## src/rtl/birth_seq_ctrl.sv

```systemverilog
// birth_seq_ctrl: steps a 3-bit index (cnt) through an external
// birth-digit converter and drives a 7-segment display from the digit it
// returns.
//
// Each index is held for DIV clock cycles. The sequence can run in either
// direction, wrap continuously or make a single pass, be frozen with pause,
// and be restarted at any time with start.
//
// Ports:
//   clk        sole clock, rising edge
//   rst_n      asynchronous active-low reset
//   start      1-cycle begin/restart request (beats pause and step ticks)
//   pause      level, freezes sequencing while high
//   loop       level, 1 = wrap, 0 = one pass (looked at on step edges only)
//   dir        0 = ascending, 1 = descending (latched on accepted start)
//   cnt        registered index to the converter
//   birth_num  BCD digit from the converter for the current cnt
//   seg        registered active-low segments, gfedcba
//   busy       high in RUN or PAUSE
//   done       1-cycle pulse at the end of a one-pass sequence
module birth_seq_ctrl #(
  parameter int unsigned DIV = 25000000
) (
  input  logic       clk,
  input  logic       rst_n,
  input  logic       start,
  input  logic       pause,
  input  logic       loop,
  input  logic       dir,
  output logic [2:0] cnt,
  input  logic [3:0] birth_num,
  output logic [6:0] seg,
  output logic       busy,
  output logic       done
);

  localparam int unsigned PW = (DIV > 2) ? $clog2(DIV) : 1;
  localparam logic [PW-1:0] PRESC_MAX = PW'(DIV - 1);
  localparam logic [6:0] BLANK = 7'b111_1111;

  typedef enum logic [1:0] {IDLE, RUN, PAUSE, DONE} state_t;

  state_t        state, state_n;
  logic [PW-1:0] presc, presc_n;
  logic [2:0]    cnt_n;
  logic          dir_q, dir_n;
  logic          last;
  logic [6:0]    seg_dec;

  // The last index depends on the direction latched at start.
  assign last = dir_q ? (cnt == 3'd0) : (cnt == 3'd7);
  assign busy = (state == RUN) || (state == PAUSE);

  always_comb begin
    seg_dec = BLANK;
    case (birth_num)
      4'd0: seg_dec = 7'b100_0000;
      4'd1: seg_dec = 7'b111_1001;
      4'd2: seg_dec = 7'b010_0100;
      4'd3: seg_dec = 7'b011_0000;
      4'd4: seg_dec = 7'b001_1001;
      4'd5: seg_dec = 7'b001_0010;
      4'd6: seg_dec = 7'b000_0010;
      4'd7: seg_dec = 7'b101_1000;
      4'd8: seg_dec = 7'b000_0000;
      4'd9: seg_dec = 7'b001_0000;
      default: seg_dec = BLANK;
    endcase
  end

  always_comb begin
    state_n = state;
    cnt_n   = cnt;
    presc_n = presc;
    dir_n   = dir_q;
    if (start) begin
      dir_n   = dir;
      cnt_n   = dir ? 3'd7 : 3'd0;
      presc_n = '0;
      state_n = RUN;
    end else begin
      case (state)
        RUN: begin
          if (pause) begin
            state_n = PAUSE;
          end else if (presc == PRESC_MAX) begin
            presc_n = '0;
            if (last && !loop) begin
              state_n = DONE;
            end else begin
              // 3-bit arithmetic makes the wrap 7->0 / 0->7 implicit.
              cnt_n = dir_q ? cnt - 3'd1 : cnt + 3'd1;
            end
          end else begin
            presc_n = presc + PW'(1);
          end
        end
        PAUSE: if (!pause) state_n = RUN;
        DONE: begin
          state_n = IDLE;
          cnt_n   = 3'd0;
          presc_n = '0;
        end
        default: ;
      endcase
    end
  end

  // Display is refreshed from the converter every cycle outside IDLE.
  // Keying the blanking on the next state means seg is already blank on
  // the first IDLE cycle.
  always_ff @(posedge clk or negedge rst_n) begin
    if (!rst_n) begin
      state <= IDLE;
      cnt   <= 3'd0;
      presc <= '0;
      dir_q <= 1'b0;
      seg   <= BLANK;
      done  <= 1'b0;
    end else begin
      state <= state_n;
      cnt   <= cnt_n;
      presc <= presc_n;
      dir_q <= dir_n;
      seg   <= (state_n == IDLE) ? BLANK : seg_dec;
      done  <= (state_n == DONE);
    end
  end

endmodule

```

## config.mk

```make
export PLATFORM = asap7
export DESIGN_NAME = birth_seq_ctrl
export DESIGN_NICKNAME = d
export VERILOG_FILES = /design/src/rtl/birth_seq_ctrl.sv
export SDC_FILE = /design/constraint.sdc
export NUM_CORES = 1
export LEC_CHECK = 0
export BUFFER_PORTS_ARGS = -buffer_cell BUFx3_ASAP7_75t_R
export CAP_MARGIN = 20
export CORE_UTILIZATION = 54
export CORNER = BC
export DETAILED_ROUTE_END_ITERATION = 8
export GPL_TIMING_DRIVEN = 1
export PLACE_DENSITY_LB_ADDON = 0.08
export SYNTH_ARGS = -nofsm -noshare
export SYNTH_HDL_FRONTEND = slang
export SYNTH_SLANG_ARGS = --single-unit
export TNS_END_PERCENT = 50
```

## constraint.sdc

```tcl
# times in ps, capacitances in fF
create_clock -name clk -period 199 [get_ports clk]
set_input_delay 29.85 -clock clk [delete_from_list [all_inputs] [get_ports clk]]
set_output_delay 29.85 -clock clk [all_outputs]
set_load 10 [all_outputs]
```

## asap7_excerpts/config.mk

```make
# From asap7/config.mk (excerpt)
# The design's config.mk overrides what is set with ?=.
export DONT_USE_CELLS          = *x1p*_ASAP7* *xp*_ASAP7*
export DONT_USE_CELLS          += SDF* ICG*
export IO_PLACER_H             ?= M4
export IO_PLACER_V             ?= M5
export PLACE_DENSITY ?= 0.60
export MIN_ROUTING_LAYER       ?= M2
export MIN_CLK_ROUTING_LAYER   ?= M4
export MAX_ROUTING_LAYER       ?= M7
```

## asap7_excerpts/tech.lef

```lef
# From asap7/lef/asap7_tech_1x_201209.lef (excerpt)
LAYER M1
  TYPE ROUTING ;
  DIRECTION VERTICAL ;
  PITCH 0.036 ;
  WIDTH 0.018 ;
END M1
LAYER M2
  TYPE ROUTING ;
  DIRECTION HORIZONTAL ;
  WIDTH 0.018 ;
  PITCH 0.045 0.036 ;
END M2
LAYER M3
  TYPE ROUTING ;
  DIRECTION VERTICAL ;
  PITCH 0.036 ;
  WIDTH 0.018 ;
END M3
LAYER M4
  TYPE ROUTING ;
  DIRECTION HORIZONTAL ;
  PITCH 0.048 ;
  WIDTH 0.024 ;
END M4
LAYER M5
  TYPE ROUTING ;
  DIRECTION VERTICAL ;
  PITCH 0.048 ;
  WIDTH 0.024 ;
END M5
LAYER M6
  TYPE ROUTING ;
  DIRECTION HORIZONTAL ;
  PITCH 0.064 ;
  WIDTH 0.032 ;
END M6
LAYER M7
  TYPE ROUTING ;
  DIRECTION VERTICAL ;
  PITCH 0.064 ;
  WIDTH 0.032 ;
  TYPE ROUTING ;
  DIRECTION VERTICAL ;
END M7
# From asap7/lef/asap7sc7p5t_28_R_1x_220121a.lef (excerpt)
SITE asap7sc7p5t
  CLASS CORE ;
  SIZE 0.054 BY 0.270 ;
END asap7sc7p5t
```

## asap7_excerpts/setRC.tcl

```tcl
# From asap7/setRC.tcl (excerpt)
# kohm/um and fF/um, for estimates until the routed wires are extracted.
set_layer_rc -layer M2 -resistance 4.62311E-02 -capacitance 1.84542E-01
set_layer_rc -layer M3 -resistance 3.63251E-02 -capacitance 1.53955E-01
set_layer_rc -layer M4 -resistance 2.03083E-02 -capacitance 1.89434E-01
set_layer_rc -layer M5 -resistance 1.93005E-02 -capacitance 1.71593E-01
set_layer_rc -layer M6 -resistance 1.18619E-02 -capacitance 1.76146E-01
set_layer_rc -layer M7 -resistance 1.25311E-02 -capacitance 1.47030E-01
set_wire_rc -signal -resistance 3.23151E-02 -capacitance 1.73323E-01
set_wire_rc -clock -resistance 5.13971E-02 -capacitance 1.44549E-01
```

## asap7_excerpts/cells.lib

```liberty
/* Parts of the Liberty data used for synthesis and timing (excerpt, values as in the source). It
   holds, for a selection of cell families, the type with the most total area after synthesis (run
   1). It also covers part of the worst setup path after synthesis (run 1). Some of that path's arcs
   have their delay table, with only the index points near the path's slews and loads. Units and
   nominal conditions, the same in each file, are given once. Other cells, attributes and tables are
   omitted. */
/* asap7/lib/NLDM/asap7sc7p5t_AO_RVT_FF_nldm_211120.lib.gz */
library (asap7sc7p5t_AO_RVT_FF_nldm_211120) {
  delay_model : table_lookup;
  capacitive_load_unit (1,ff);
  leakage_power_unit : "1pW";
  time_unit : "1ps";
  voltage_unit : "1V";
  nom_temperature : 0;
  nom_voltage : 0.77;
  operating_conditions (PVT_0P77V_0C) {
    process : 1;
    temperature : 0;
    voltage : 0.77;
  }
  cell (AO21x1_ASAP7_75t_R) {
    area : 0.08748;
    leakage_power () {
      value : 82.0151;
    }
    pin (Y) {
      direction : output;
      function : "(A1 * A2) + (B)";
    }
    pin (A1) {
      direction : input;
      capacitance : 0.620008;
    }
    pin (A2) {
      direction : input;
      capacitance : 0.634173;
    }
    pin (B) {
      direction : input;
      capacitance : 0.634463;
    }
  }
}
/* asap7/lib/NLDM/asap7sc7p5t_SIMPLE_RVT_FF_nldm_211120.lib.gz */
library (asap7sc7p5t_SIMPLE_RVT_FF_nldm_250407) {
  lu_table_template (delay_template_7x7) {
    variable_1 : input_net_transition;
    variable_2 : total_output_net_capacitance;
  }
  cell (AND2x4_ASAP7_75t_R) {
    area : 0.1458;
    pin (Y) {
      direction : output;
      function : "(A * B)";
      timing () {
        related_pin : "B";
        timing_sense : positive_unate;
        timing_type : combinational;
        cell_rise (delay_template_7x7) {
          index_1 ("5, 10");
          index_2 ("2.88, 5.76");
          values ( \
            "14.0492, 16.5452", \
            "15.5063, 17.9984" \
          );
        }
      }
    }
    pin (A) {
      direction : input;
      capacitance : 1.12829;
    }
    pin (B) {
      direction : input;
      capacitance : 1.0873;
    }
  }
  cell (AND3x1_ASAP7_75t_R) {
    area : 0.08748;
    cell_leakage_power : 64.4823;
    leakage_power () {
      value : 64.4823;
    }
    pin (Y) {
      direction : output;
      function : "(A * B * C)";
    }
    pin (A) {
      direction : input;
      capacitance : 0.653322;
    }
    pin (B) {
      direction : input;
      capacitance : 0.612447;
    }
    pin (C) {
      direction : input;
      capacitance : 0.645417;
    }
  }
  cell (OR4x1_ASAP7_75t_R) {
    area : 0.10206;
    cell_leakage_power : 68.2901;
    leakage_power () {
      value : 68.2901;
    }
    pin (Y) {
      direction : output;
      function : "(A) + (B) + (C) + (D)";
    }
    pin (A) {
      direction : input;
      capacitance : 0.65693;
    }
    pin (B) {
      direction : input;
      capacitance : 0.613645;
    }
    pin (C) {
      direction : input;
      capacitance : 0.612334;
    }
    pin (D) {
      direction : input;
      capacitance : 0.630443;
    }
  }
  cell (OR4x2_ASAP7_75t_R) {
    area : 0.11664;
    pin (Y) {
      direction : output;
      function : "(A) + (B) + (C) + (D)";
      timing () {
        related_pin : "B";
        timing_sense : positive_unate;
        timing_type : combinational;
        cell_fall (delay_template_7x7) {
          index_1 ("10, 20, 40, 80");
          index_2 ("1.44, 2.88, 5.76");
          values ( \
            "30.8259, 34.1029, 39.3493", \
            "32.9434, 36.2135, 41.4584", \
            "37.3771, 40.6596, 45.8911", \
            "44.4799, 47.8801, 53.2879" \
          );
        }
      }
    }
    pin (A) {
      direction : input;
      capacitance : 0.656953;
    }
    pin (B) {
      direction : input;
      capacitance : 0.61397;
    }
    pin (C) {
      direction : input;
      capacitance : 0.611683;
    }
    pin (D) {
      direction : input;
      capacitance : 0.629715;
    }
  }
  cell (XOR2x2_ASAP7_75t_R) {
    area : 0.16038;
    pin (Y) {
      direction : output;
      function : "(A * !B) + (!A * B)";
      timing () {
        related_pin : "B";
        timing_sense : non_unate;
        timing_type : combinational;
        cell_rise (delay_template_7x7) {
          index_1 ("20, 40");
          index_2 ("1.44, 2.88, 5.76");
          values ( \
            "28.3523, 30.9757, 35.4471", \
            "32.7811, 35.3928, 39.8584" \
          );
        }
      }
    }
    pin (A) {
      direction : input;
      capacitance : 0.995826;
    }
    pin (B) {
      direction : input;
      capacitance : 1.08174;
    }
  }
}
/* asap7/lib/NLDM/asap7sc7p5t_SEQ_RVT_FF_nldm_220123.lib */
library (asap7sc7p5t_SEQ_RVT_FF_nldm_220123) {
  lu_table_template (delay_template_7x7) {
    variable_1 : input_net_transition;
    variable_2 : total_output_net_capacitance;
  }
  cell (DFFASRHQNx1_ASAP7_75t_R) {
    area : 0.37908;
    leakage_power () {
      value : 190.671;
    }
    pin (QN) {
      direction : output;
      function : "IQN";
      timing () {
        related_pin : "CLK";
        timing_sense : non_unate;
        timing_type : rising_edge;
        cell_fall (delay_template_7x7) {
          index_1 ("5, 10");
          index_2 ("1.44, 2.88, 5.76, 11.52");
          values ( \
            "40.4407, 46.7566, 56.3899, 71.9257", \
            "41.9779, 48.2945, 57.9249, 73.4601" \
          );
        }
      }
    }
    pin (CLK) {
      direction : input;
      capacitance : 0.503152;
    }
    pin (D) {
      direction : input;
      capacitance : 0.623429;
    }
    pin (RESETN) {
      direction : input;
      capacitance : 0.802909;
    }
    pin (SETN) {
      direction : input;
      capacitance : 1.16446;
    }
    ff (IQN,IQNN) {
      clear : "!SETN";
      clocked_on : "CLK";
      next_state : "!D";
      preset : "!RESETN";
    }
  }
}
```

### The excerpt's cells in the synthesized netlist (run 1)

Cells by type:

| cell | count | total area (sq um) |
|---|---|---|
| DFFASRHQNx1 | 39 | 14.784 |
| AND3x1 | 21 | 1.837 |
| AO21x1 | 21 | 1.837 |
| OR4x1 | 15 | 1.531 |
| XOR2x2 | 6 | 0.962 |
| AND2x4 | 1 | 0.146 |
| OR4x2 | 1 | 0.117 |
| types not in the excerpt (26) | 141 | 12.495 |
| all cells | 245 | 33.709 |

### Cell delays on the worst setup path before layout (run 1)

Ideal clock, no wire load.

| launch | value |
|---|---|
| kind | register to register |
| launch clock arrival | 0.0 ps |

Arc by arc:

| cell | timing arc | transitions | input transition (ps) | load capacitance (fF) | cell delay (ps) | arrival at the output (ps) |
|---|---|---|---|---|---|---|
| DFFASRHQNx1 | CLK->QN | rise->fall | 0.0 | 4.44 | 50.4 | 50.4 |
| OR4x2 | B->Y | fall->fall | 34.2 | 4.73 | 42.7 | 93.2 |
| OR4x1 | D->Y | fall->fall | 20.9 | 2.49 | 34.2 | 127.4 |
| OR4x1 | D->Y | fall->fall | 19.2 | 2.76 | 34.8 | 162.2 |
| XOR2x2 | B->Y | fall->rise | 20.4 | 1.09 | 27.8 | 190.0 |
| AND2x4 | B->Y | rise->rise | 8.3 | 0.62 | 13.1 | 203.1 |

| at the end point | value |
|---|---|
| arrival time | 203.1 ps |
| required time | 184.4 ps |
| path slack | -18.6 ps |

==> results.txt, run 1 <==
The clock latency on the worst-skew pair came out at 40 ps. The largest vdd supply drop came out at 3700 µV. The number of optimization iterations in the first detailed-route pass came out at 3. For this run, design rule violations remaining after detail routing come to 0.

For this block, wires on M2 add up to 228 µm. The number of fillers in the final layout came out at 343. The synthesis warning total came out at 1. Summed over all cells, the static leakage comes to 24.0 nW.

The number of routed nets with antenna violations came out at 0. The count of boundary I/O pins is 22. The hold violation count in the final report was 0. The ratio of final minimum period to clock period is 99.4%.

The depth of the most critical reg-to-reg path came out at 5. The worst hold path belongs to the class in -> reg. In the global route stage, M4 resource usage came out at 2.36%. For this run, the leading register cell type out of synthesis is DFFASRHQNx1_ASAP7_75t_R. The worst-margin pin slew is 98.3 ps.

The setup TNS came out at 0 ps. The buffer cell driving the clock tree root is BUFx2_ASAP7_75t_R. The area growth from synthesis to final layout is 26.2%. The number of vias per cell after detailed routing is 6.39. After routing the design area is 42.5 µm². After detailed placement, the design holds a cell count of 383.

The remaining max-slew budget at the tightest pin came out at 69.3%. For this run the aggregate overflow at the end of global routing stands at 0. The time the final worst path needs with I/O delays and setup is 198 ps. The fraction of M3 tracks used by global routing came out at 15.9%.

Max-cap violations in this run came to 0. The cell area that synthesis handed to floorplanning was 33.7 µm². In this run the worst path has a maximum fanout of 4. The number of port buffers is 21. The placed instances occupy a cell area of 41.0 µm². The gate count after technology mapping came out at 245.

In this run the critical register-to-register path is launched from presc[8]. The share of flip-flops with an asynchronous set or reset is 100%. The number of clock buffers inserted by TritonCTS came out at 5. In the post-synthesis netlist, the cell with the most instances is DFFASRHQNx1_ASAP7_75t_R. The detailed router finished its first iteration with 39 violations. The last weighted congestion value of the routability-driven placer came out at 0.550.

Setup repair after global routing could not meet its margin everywhere. The worst setup path startpoint is presc[8]. The count of final setup violators is 0. The total vias in the final route came out at 2557. For the worst setup path, the data arrival time is 227 ps. The sum of routed wire length over all layers came out at 619 µm. The maximum number of buffers from clock root to sink is 2. The sequential cell area fraction in the yosys report came out at 43.9%.

The M3 routed wirelength is 315 µm. The critical path class is reg -> reg. The post-synthesis average cell area came out at 0.138 µm².

Global routing used 18.7% of the available M2 tracks. From bottom edge to top edge, the die measures 9.90 µm. The total global routing track utilization is 8.05%.

The die boundary width came out at 9.90 µm. The type of element capturing the critical path is a flip-flop. The post-route netlist has 33.7% of its cells at a drive strength greater than 1. The total number of placement rows came out at 28.

The worst hold slack is 3.09 ps. The top cell type by area accounts for 43.9% of the synthesized area. The pre-CTS setup slack came out at 0.739 ps. The flow ran to the end, and the final reports show no timing, DRC or antenna violations.

CTS built an H-tree with a depth of 2. After clock tree synthesis, the clock-pin slew on the worst setup and hold paths is 29 ps. The worst-case setup margin in the final layout is 1.27 ps. The wire length of the first global-routing pass is 1030 µm. The final layout contains 354 nets. The floorplan core area came out at 59.2 µm². Summing internal, switching and leakage power gives 655 µW. The most critical setup path has its endpoint at presc[14].

TritonCTS built the clock tree. The data required time at the worst endpoint came out at 229 ps. The endpoint identified for the worst register-to-register timing path is presc[14].

The maximum clock skew at final layout came out at 4.10 ps. The number of global-route vias before repair came out at 2383. The overall die area is 98.0 µm². In the synthesized netlist, the cells that appear most often are DFFASRHQNx1_ASAP7_75t_R (39), INVx1_ASAP7_75t_R (28), AND3x1_ASAP7_75t_R (21), AO21x1_ASAP7_75t_R (21).

Dividing total power by cell area gives a power density of 15400 nW/µm². DFFASRHQNx1_ASAP7_75t_R takes more of the synthesized area than any other cell. The antenna diode count is 0. The utilization of the core after routing came out at 71.8%.

The effective utilization at floorplan came out at 56.9%. In the post-synthesis netlist, the biggest area contributors are DFFASRHQNx1_ASAP7_75t_R (44%), AND3x1_ASAP7_75t_R (5.4%), AO21x1_ASAP7_75t_R (5.4%). The flip-flop and latch count after synthesis is 39. The final instance count without filler cells came out at 400. Setup slack on the worst reg-to-reg path comes out at 1 ps. The worst setup path is launched from a flip-flop. The sum of M4 wire segment lengths after detailed routing is 55 µm. The post-DP HPWL is 464 µm.

The number of distinct library cell variants in the gate-level netlist after synthesis is 33. The peak clock frequency supported by timing is 5.06 GHz. The most used routing layer in global routing is M2. The sink count of the clock tree came out at 39. The routed length per placed instance is 1.55 µm.

The maximum number of pins on one net before global-route repair came out at 40. The final count of pins violating max slew is 0.
## metal layers
metal / up-vias / part of all wire (%)
M1: 1000 / -
M2: 1399 / 37
M3: 135 / 51
M4: 23 / 8.9
M5: 0 / 3.2
M6: 0 / 0
M7: - / 0
## what timing repair did
item | CTS | global route
gates resized for setup | 0 | 1
endpoints found under the setup margin | 2 | 7
setup buffers | 2 | 6
hold buffers | 1 | 0
hold endpoints to repair | 4 | 0
pin swaps | 0 | 6
## state kept, by name (all words and copies together), names as in the netlist
name,cells
presc,25
cnt,3
seg,7
state,2
done,1
dir_q,1
## layout make-up
type | count | area [µm²] | share of cell area [%]
multi-input cells | 169 | 17.1 | 40.1
flip-flops and latches | 39 | 14.8 | 34.8
repair buffers | 61 | 5.32 | 12.5
tie cells | 39 | 1.71 | 4.01
well taps | 56 | 1.63 | 3.84
inverters | 28 | 1.25 | 2.95
clock buffers | 6 | 0.598 | 1.41
clock inverters | 2 | 0.175 | 0.411
## critical path: stages, from the launching register on
cell and delay, ps:
DFFASRHQNx1_ASAP7_75t_R 47, OR4x2_ASAP7_75t_R 39, OR4x1_ASAP7_75t_R 29, OR4x1_ASAP7_75t_R 32, XOR2x2_ASAP7_75t_R 27, AND2x4_ASAP7_75t_R 13
## report_power, final
part           switching, mW  internal (mW)  total [mW]
registers             0.0119          0.215       0.227
clock network          0.106         0.0749       0.181
logic                  0.146          0.101       0.247
total                  0.264          0.391       0.655
## worst min-delay path by stage
stage	start	endpoint	slack, ps	depth (start not counted)
final	pause	done	3	3
after global routing	start	state[0]	0.9	2
after CTS	start	state[0]	2	2
after detailed placement	rst_n	done	46	1
after global placement	rst_n	presc[20]	46	1
after floorplan	rst_n	seg[0]	4	0
## placed cells by master, fill, tap and decap left out, types with 8 or more instances in the layout
cell type and n:
AND2x2_ASAP7_75t_R 12, AND3x1_ASAP7_75t_R 21, AO21x1_ASAP7_75t_R 21, BUFx3_ASAP7_75t_R 60
DFFASRHQNx1_ASAP7_75t_R 39, INVx1_ASAP7_75t_R 26, NAND2x1_ASAP7_75t_R 16, NOR2x1_ASAP7_75t_R 11
OAI21x1_ASAP7_75t_R 8, OR2x2_ASAP7_75t_R 9, OR3x1_ASAP7_75t_R 15, OR4x1_ASAP7_75t_R 15
TIEHIx1_ASAP7_75t_R 39
## cell families after synthesis
family | synth area share [%]
buffers and inverters | 5.45
DFF | 43.9
adders and majority gates | 0.606
and+or+nand+nor | 31.4
other | 0.130
AOI/OAI and AO/OA | 14.3
xor gates and xnor gates | 4.33
Power figures use the tool's default switching activity.
==> inputs of run 2 (changes only) <==
BUFFER_PORTS_ARGS = -buffer_cell BUFx4_ASAP7_75t_R   (was -buffer_cell BUFx3_ASAP7_75t_R)
==> run 2 against run 1 <==
  * Power is 2.5% higher
  * Non-clock buffer count is 5 lower
  * Clock power is 7% higher
  * Critical path depth stayed put
  * Register-to-register slack hardly changed
  * Via count is 0.31% lower
  * Cell count is 1.3% lower
  * Die area stayed put
  * Sequential share of layout area is 0.071 points lower
  * Critical endpoint unchanged
==> results.txt, run 2 (synthesis gave the netlist of run 1 again) <==
The run finished with clean final reports. By startpoint and endpoint, the worst setup path is classified as reg -> reg. STA classifies the critical path startpoint as a flip-flop. The number of clock buffers inserted by TritonCTS came out at 5.

After routing the design area is 42.6 µm². The worst-margin pin slew is 78.7 ps. The top register by number of flip-flops is presc. The die boundary width is 9.90 µm. The peak clock frequency supported by timing is 5.06 GHz. The proportion of layout cells with a drive suffix above 1 came out at 33.0%. The data required time at the worst endpoint is 227 ps. The tightest hold path in the finished design has a slack of 1.45 ps. Cells fill 72.0% of the core in the end. The number of flip-flops in the largest register is 25. The worst-case setup margin in the final layout came out at 1.24 ps.

The maximum number of buffers from clock root to sink is 2. The number of nets in the layout is 349. Walking the worst path, the cells encountered are OR4x2 -> OR4x1 -> OR4x1 -> XOR2x2 -> AND2x4.

The total global routing track utilization is 7.74%. The kind of cell adding the most delay to the critical path is simple AND/OR/NAND/NOR gates. Setup violations remaining at the end of the flow were counted as 0. The post-DP HPWL is 454 µm.

The largest vdd supply drop came out at 4600 µV. The sum of M4 wire segment lengths after detailed routing came out at 54 µm. The setup slack of the worst register-to-register path came out at 1 ps. The area growth from synthesis to final layout is 26.4%. Once the floorplan was initialized, standard cells occupied 56.9% of the core. The buffering stage count on the worst path with inverters included came out at 0. The min-delay analysis places its worst path in the category in -> async. The pre-CTS setup slack came out at -0.551 ps. The number of routed nets with antenna violations is 0. In the routed layout, each cell is associated on average with a via count of 6.45. The die boundary height came out at 9.90 µm. The worst flop-to-flop path endpoint is presc[14].

The depth of the most critical reg-to-reg path is 5. The peak per-stage delay on the critical path is 46 ps. The top cell types in the final layout, fill and taps aside, are DFFASRHQNx1_ASAP7_75t_R (39), TIEHIx1_ASAP7_75t_R (39), BUFx3_ASAP7_75t_R (33). In the final layout, the registers with the most flip-flops are presc x25, seg x7, cnt x3.

The post-placement cell area is 41.5 µm². The type of element capturing the critical path is a flip-flop. The startpoint identified for the worst register-to-register timing path is presc[8]. Entering global routing, the biggest net connects 40 pins. After detailed routing, the number of remaining DRC violations is 0. The overall die area is 98.0 µm². The number of port buffers is 21. Along the worst path, the maximum fanout reaches 4. In this run the core area contains 28 standard-cell rows. For this design the top-level I/O count stands at 22. The total overflow left after global routing is 0. The clock slew at the register clock pins of the worst setup and hold paths came out at 26 ps.

The maximum clock skew at final layout came out at 4.05 ps. In this run the clock root is driven by a BUFx2_ASAP7_75t_R. The floorplan core area is 59.2 µm². At the worst endpoint, the arrival time is 226 ps. The number of optimization iterations in the first detailed-route pass is 2. The clock latency on the worst-skew pair came out at 40 ps. The ratio of final minimum period to clock period is 99.4%. The hold violation count in the final report is 0. TritonCTS built the clock tree.

The tool flagged a number of max-cap violations equal to 0. At the end of routability-driven placement, the weighted congestion stood at 0.576. In the detailed route, the total length drawn on M3 is 303 µm. The wire length the detailed router placed on M2 is 232 µm.

Setup repair after global routing could not meet its margin everywhere. The static power due to leakage is 23.9 nW. The power per unit of standard cell area came out at 15800 nW/µm². The wire length of the first global-routing pass came out at 1000 µm. The number of levels in the clock H-tree is 2.

The starting DRC count in detailed routing came out at 49. The remaining max-slew budget at the tightest pin came out at 75.4%. The sink count of the clock tree came out at 39.

The sum of routed wire length over all layers is 607 µm. Among all stages on the critical path, the largest delay is contributed by DFFASRHQNx1_ASAP7_75t_R. The number of fillers in the final layout came out at 326. Counting I/O delays and the setup requirement, the final critical path takes 198 ps. The number of global-route vias before repair came out at 2352. The number of antenna diodes in the final layout is 0.

The routed length per placed instance is 1.54 µm. The final count of pins violating max slew came to 0. In this design, the critical path's most frequently occurring cell is OR4x1_ASAP7_75t_R.

The detailed router placed 2549 vias in this run.
==> run 2: per-layer routing <==
metal	global-route usage [%]	share of wire [%]	up-vias
M7	0	0	-
M5	2.33	2.8	0
M2	18.1	38	1393
M6	0	0	0
M3	15.2	50	143
M4	2.36	8.9	23
M1	-	-	990
==> run 2: area by class of cell <==
type	instances	area, µm²	area share [%]
Multi-Input combinational cell	169	17.1	40.1
Clock inverter	1	0.0729	0.171
Tie cell	39	1.71	4.00
Timing Repair Buffer	56	5.32	12.5
Clock buffer	7	0.773	1.81
Inverter	28	1.25	2.94
Tap cell	56	1.63	3.83
Sequential cell	39	14.8	34.7
==> run 2: worst max-delay path by stage <==
| stage | cells after the start | slack (ps) | start | end |
|---|---|---|---|---|
| floorplan | 5 | -15 | presc[6] | presc[14] |
| global placement | 5 | 1 | presc[8] | presc[14] |
| detailed placement | 5 | -0.6 | presc[7] | presc[14] |
| CTS | 6 | 2 | presc[0] | presc[8] |
| global route | 5 | -2 | presc[8] | presc[14] |
| finish | 5 | 1 | presc[8] | presc[14] |
==> run 2: repair_timing <==
item                                    4_1_cts  5_1_grt
setup buffers                                 1        2
endpoints found under the setup margin        1        5
gates resized for setup                       0        2
hold endpoints to repair                      0        0
hold buffers                                  0        0
pin swaps                                     2        5
==> run 2: power by group <==
part / internal (mW) / switching (mW)
Sequential: 0.215 / 0.0120
Clock: 0.0934 / 0.0998
Combinational: 0.107 / 0.145
==> run 2: per-stage QoR <==
step / instances / power (mW) / setup TNS (ps)
2_1_floorplan: 283 / 0.417 / -28.5
5_1_grt: 395 / 0.693 / -3.26
3_3_place_gp: 384 / 0.484 / 0
3_5_place_dp: 384 / 0.485 / -0.551
4_1_cts: 393 / 0.674 / 0
6_report: 395 / 0.672 / 0
==> inputs of run 3 (changes only) <==
CORE_MARGIN = 3   (was default)
CORE_UTILIZATION = 45   (was 54)
==> run 3 against run 2 <==
  * Clock skew shrank 0.087 ps
  * Critical endpoint is now cnt[1]
  * Fmax grew 0.52%
  * First-iteration DRC count grew 18%
  * Clock power shrank 6%
  * Flip-flop and latch count is the same
  * Critical path type unchanged
==> results.txt, run 3 (synthesis gave the netlist of run 1 again) <==
The overall die area is 215 µm². The first detailed-routing pass took 4 iterations. The repair_antennas step left the layout with diodes totalling 0. The power per unit of standard cell area came out at 15400 nW/µm². The number of max-cap violations came out at 0.

The clock tree synthesis step divided the H-tree into 2 levels. The maximum clock skew at final layout is 3.97 ps. The layout has 435 filler cells. The total vias in the final route is 2492.

More flip-flops sit in one register than any other, and that register is presc. The die boundary height came out at 14.7 µm. Measured along the x axis, the die boundary spans 14.7 µm. The worst endpoint data arrival time is 237 ps.

The critical path in this run is classified as reg -> reg. The hold violation count in the final report is 0. Setup repair after global routing could not meet its margin everywhere. The total global routing track utilization came out at 3.89%.

The worst-case IR drop observed on VDD is 4730 µV. Dividing the detail-routed wire length by the instance count gives 1.65 µm. The area growth from synthesis to final layout came out at 27.7%.

Measured against its own limit, the worst slew margin works out to 70.8%. For this design the static power due to leakage is 24.2 nW. The total number of placement rows is 31. In the layout the commonest cells are DFFASRHQNx1_ASAP7_75t_R (39), TIEHIx1_ASAP7_75t_R (39), BUFx3_ASAP7_75t_R (34). For this run, the top clock speed supported by timing is 5.08 GHz. The number of global-route vias before repair was 2350. The first global-routing pass estimated 1100 µm of wire.

The clock tree from TritonCTS is built. The number of flip-flops in the largest register is 25. The path class of the tightest hold or removal check is in -> async. The flow ran to the end, and the final reports show no timing, DRC or antenna violations. Once detailed placement completed, the half-perimeter wirelength came to 519 µm. In the final design database the tool counted 352 nets. In this run the most used layer during global routing was M2. The maximum number of buffers from clock root to sink is 2. The floorplan core area came out at 71.9 µm². After layout, the design draws a total of 665 µW. The cell sitting at the root of the clock tree is a BUFx2_ASAP7_75t_R. The utilization of the core after routing came out at 59.9%.

The final count of pins violating max slew is 0. The count of final setup violators came out at 0. The detail route stage leaves a number of antenna-violating nets equal to 0. Global routing used 8.28% of the available M2 tracks. At the end of routability-driven placement, the weighted congestion stood at 0.570.

Input and output buffers added on the ports amount to 21. Clock tree synthesis inserted a total of 5 buffers. For this design the top-level I/O count stands at 22.

On the final layout, the worst hold slack is 6.87 ps. The clock latency on the worst-skew pair came out at 40 ps. The residual DRC count is 0.

The ratio of final minimum period to clock period came out at 98.9%. The sum of routed wire length over all layers is 665 µm. The starting DRC count in detailed routing is 58.

For this configuration, the core starts out at a cell density of 46.9%. The fraction of M3 tracks used by global routing came out at 7.78%. The leftover overflow at the end of global routing is 0.

The proportion of layout cells with a drive suffix above 1 came out at 33.3%. Global routing used 1.40% of the available M4 tracks. The number of vias per cell after detailed routing is 6.17. The largest registers in the layout are presc x25, seg x7, cnt x3.

The data required time at the worst endpoint came out at 239 ps. The sink count of the clock tree came out at 39. For the pin with the worst max-slew slack, the measured transition is 93.5 ps. The worst path needs 197 ps of the cycle, external delays included. Clock-pin slew was measured on the worst setup and hold paths at 29 ps. The largest fanout on the critical path came out at 2. The maximum number of pins on one net before global-route repair came out at 40. The worst setup path is launched from a flip-flop. The worst setup path is captured at a flip-flop.
run 3: worst paths after layout:
kind	startpoint	end	slack, ps	cells after the start
setup / recovery	cnt[1]	cnt[1]	2	5
hold / removal	rst_n	presc[6]	7	2
setup reg to reg	cnt[1]	cnt[1]	2	5
hold reg to reg	presc[24]	presc[24]	53	2
max in group asynchronous	rst_n	seg[6]	136	2
min in group clk	pause	done	9	3
run 3: power breakdown:
group	internal, mW	switching [mW]	leakage, nW
Sequential	0.215	0.0127	4.16
Combinational	0.108	0.147	19.5
Clock	0.0750	0.107	0.576
Total	0.398	0.266	24.2
run 3: area by class of cell:
cell class / instances / area (µm²) / area share [%]
multi-input combinational: 169 / 17.1 / 39.6
sequential: 39 / 14.8 / 34.3
timing repair buffer: 59 / 5.67 / 13.2
tap: 62 / 1.81 / 4.20
tie: 39 / 1.71 / 3.96
inverter: 28 / 1.25 / 2.91
clock buffer: 6 / 0.598 / 1.39
clock inverter: 2 / 0.175 / 0.406
run 3: worst max-delay path: stages, from the launching register on:
cell	delay [ps]
DFFASRHQNx1_ASAP7_75t_R	54
FAx1_ASAP7_75t_R	38
OA211x2_ASAP7_75t_R	32
OR3x1_ASAP7_75t_R	21
OR4x1_ASAP7_75t_R	26
OA211x2_ASAP7_75t_R	27
run 3: metal layers:
metal  up-vias  wire, µm
M1         996         -
M2        1382       262
M3          94       328
M4          20        47
M5           0        27
M6           0         0
M7           -         0
run 3: through the flow:
stage                     setup TNS, ps  cell area, µm²  cells  worst slack [ps]
after floorplan                   -28.5            35.4    283             -14.8
after global placement                0            41.7    390              3.47
after detailed placement              0            41.7    390              1.46
after CTS                             0            42.7    400             0.778
after global routing              -3.10            43.1    404             -1.96
final                                 0            43.1    404              2.27
run 3: what timing repair did:
action	CTS	global route
hold buffers	1	0
pin swaps	0	4
endpoints found under the hold margin	12	0
setup endpoints to repair	3	7
gates resized for setup	1	2
setup buffers	1	4
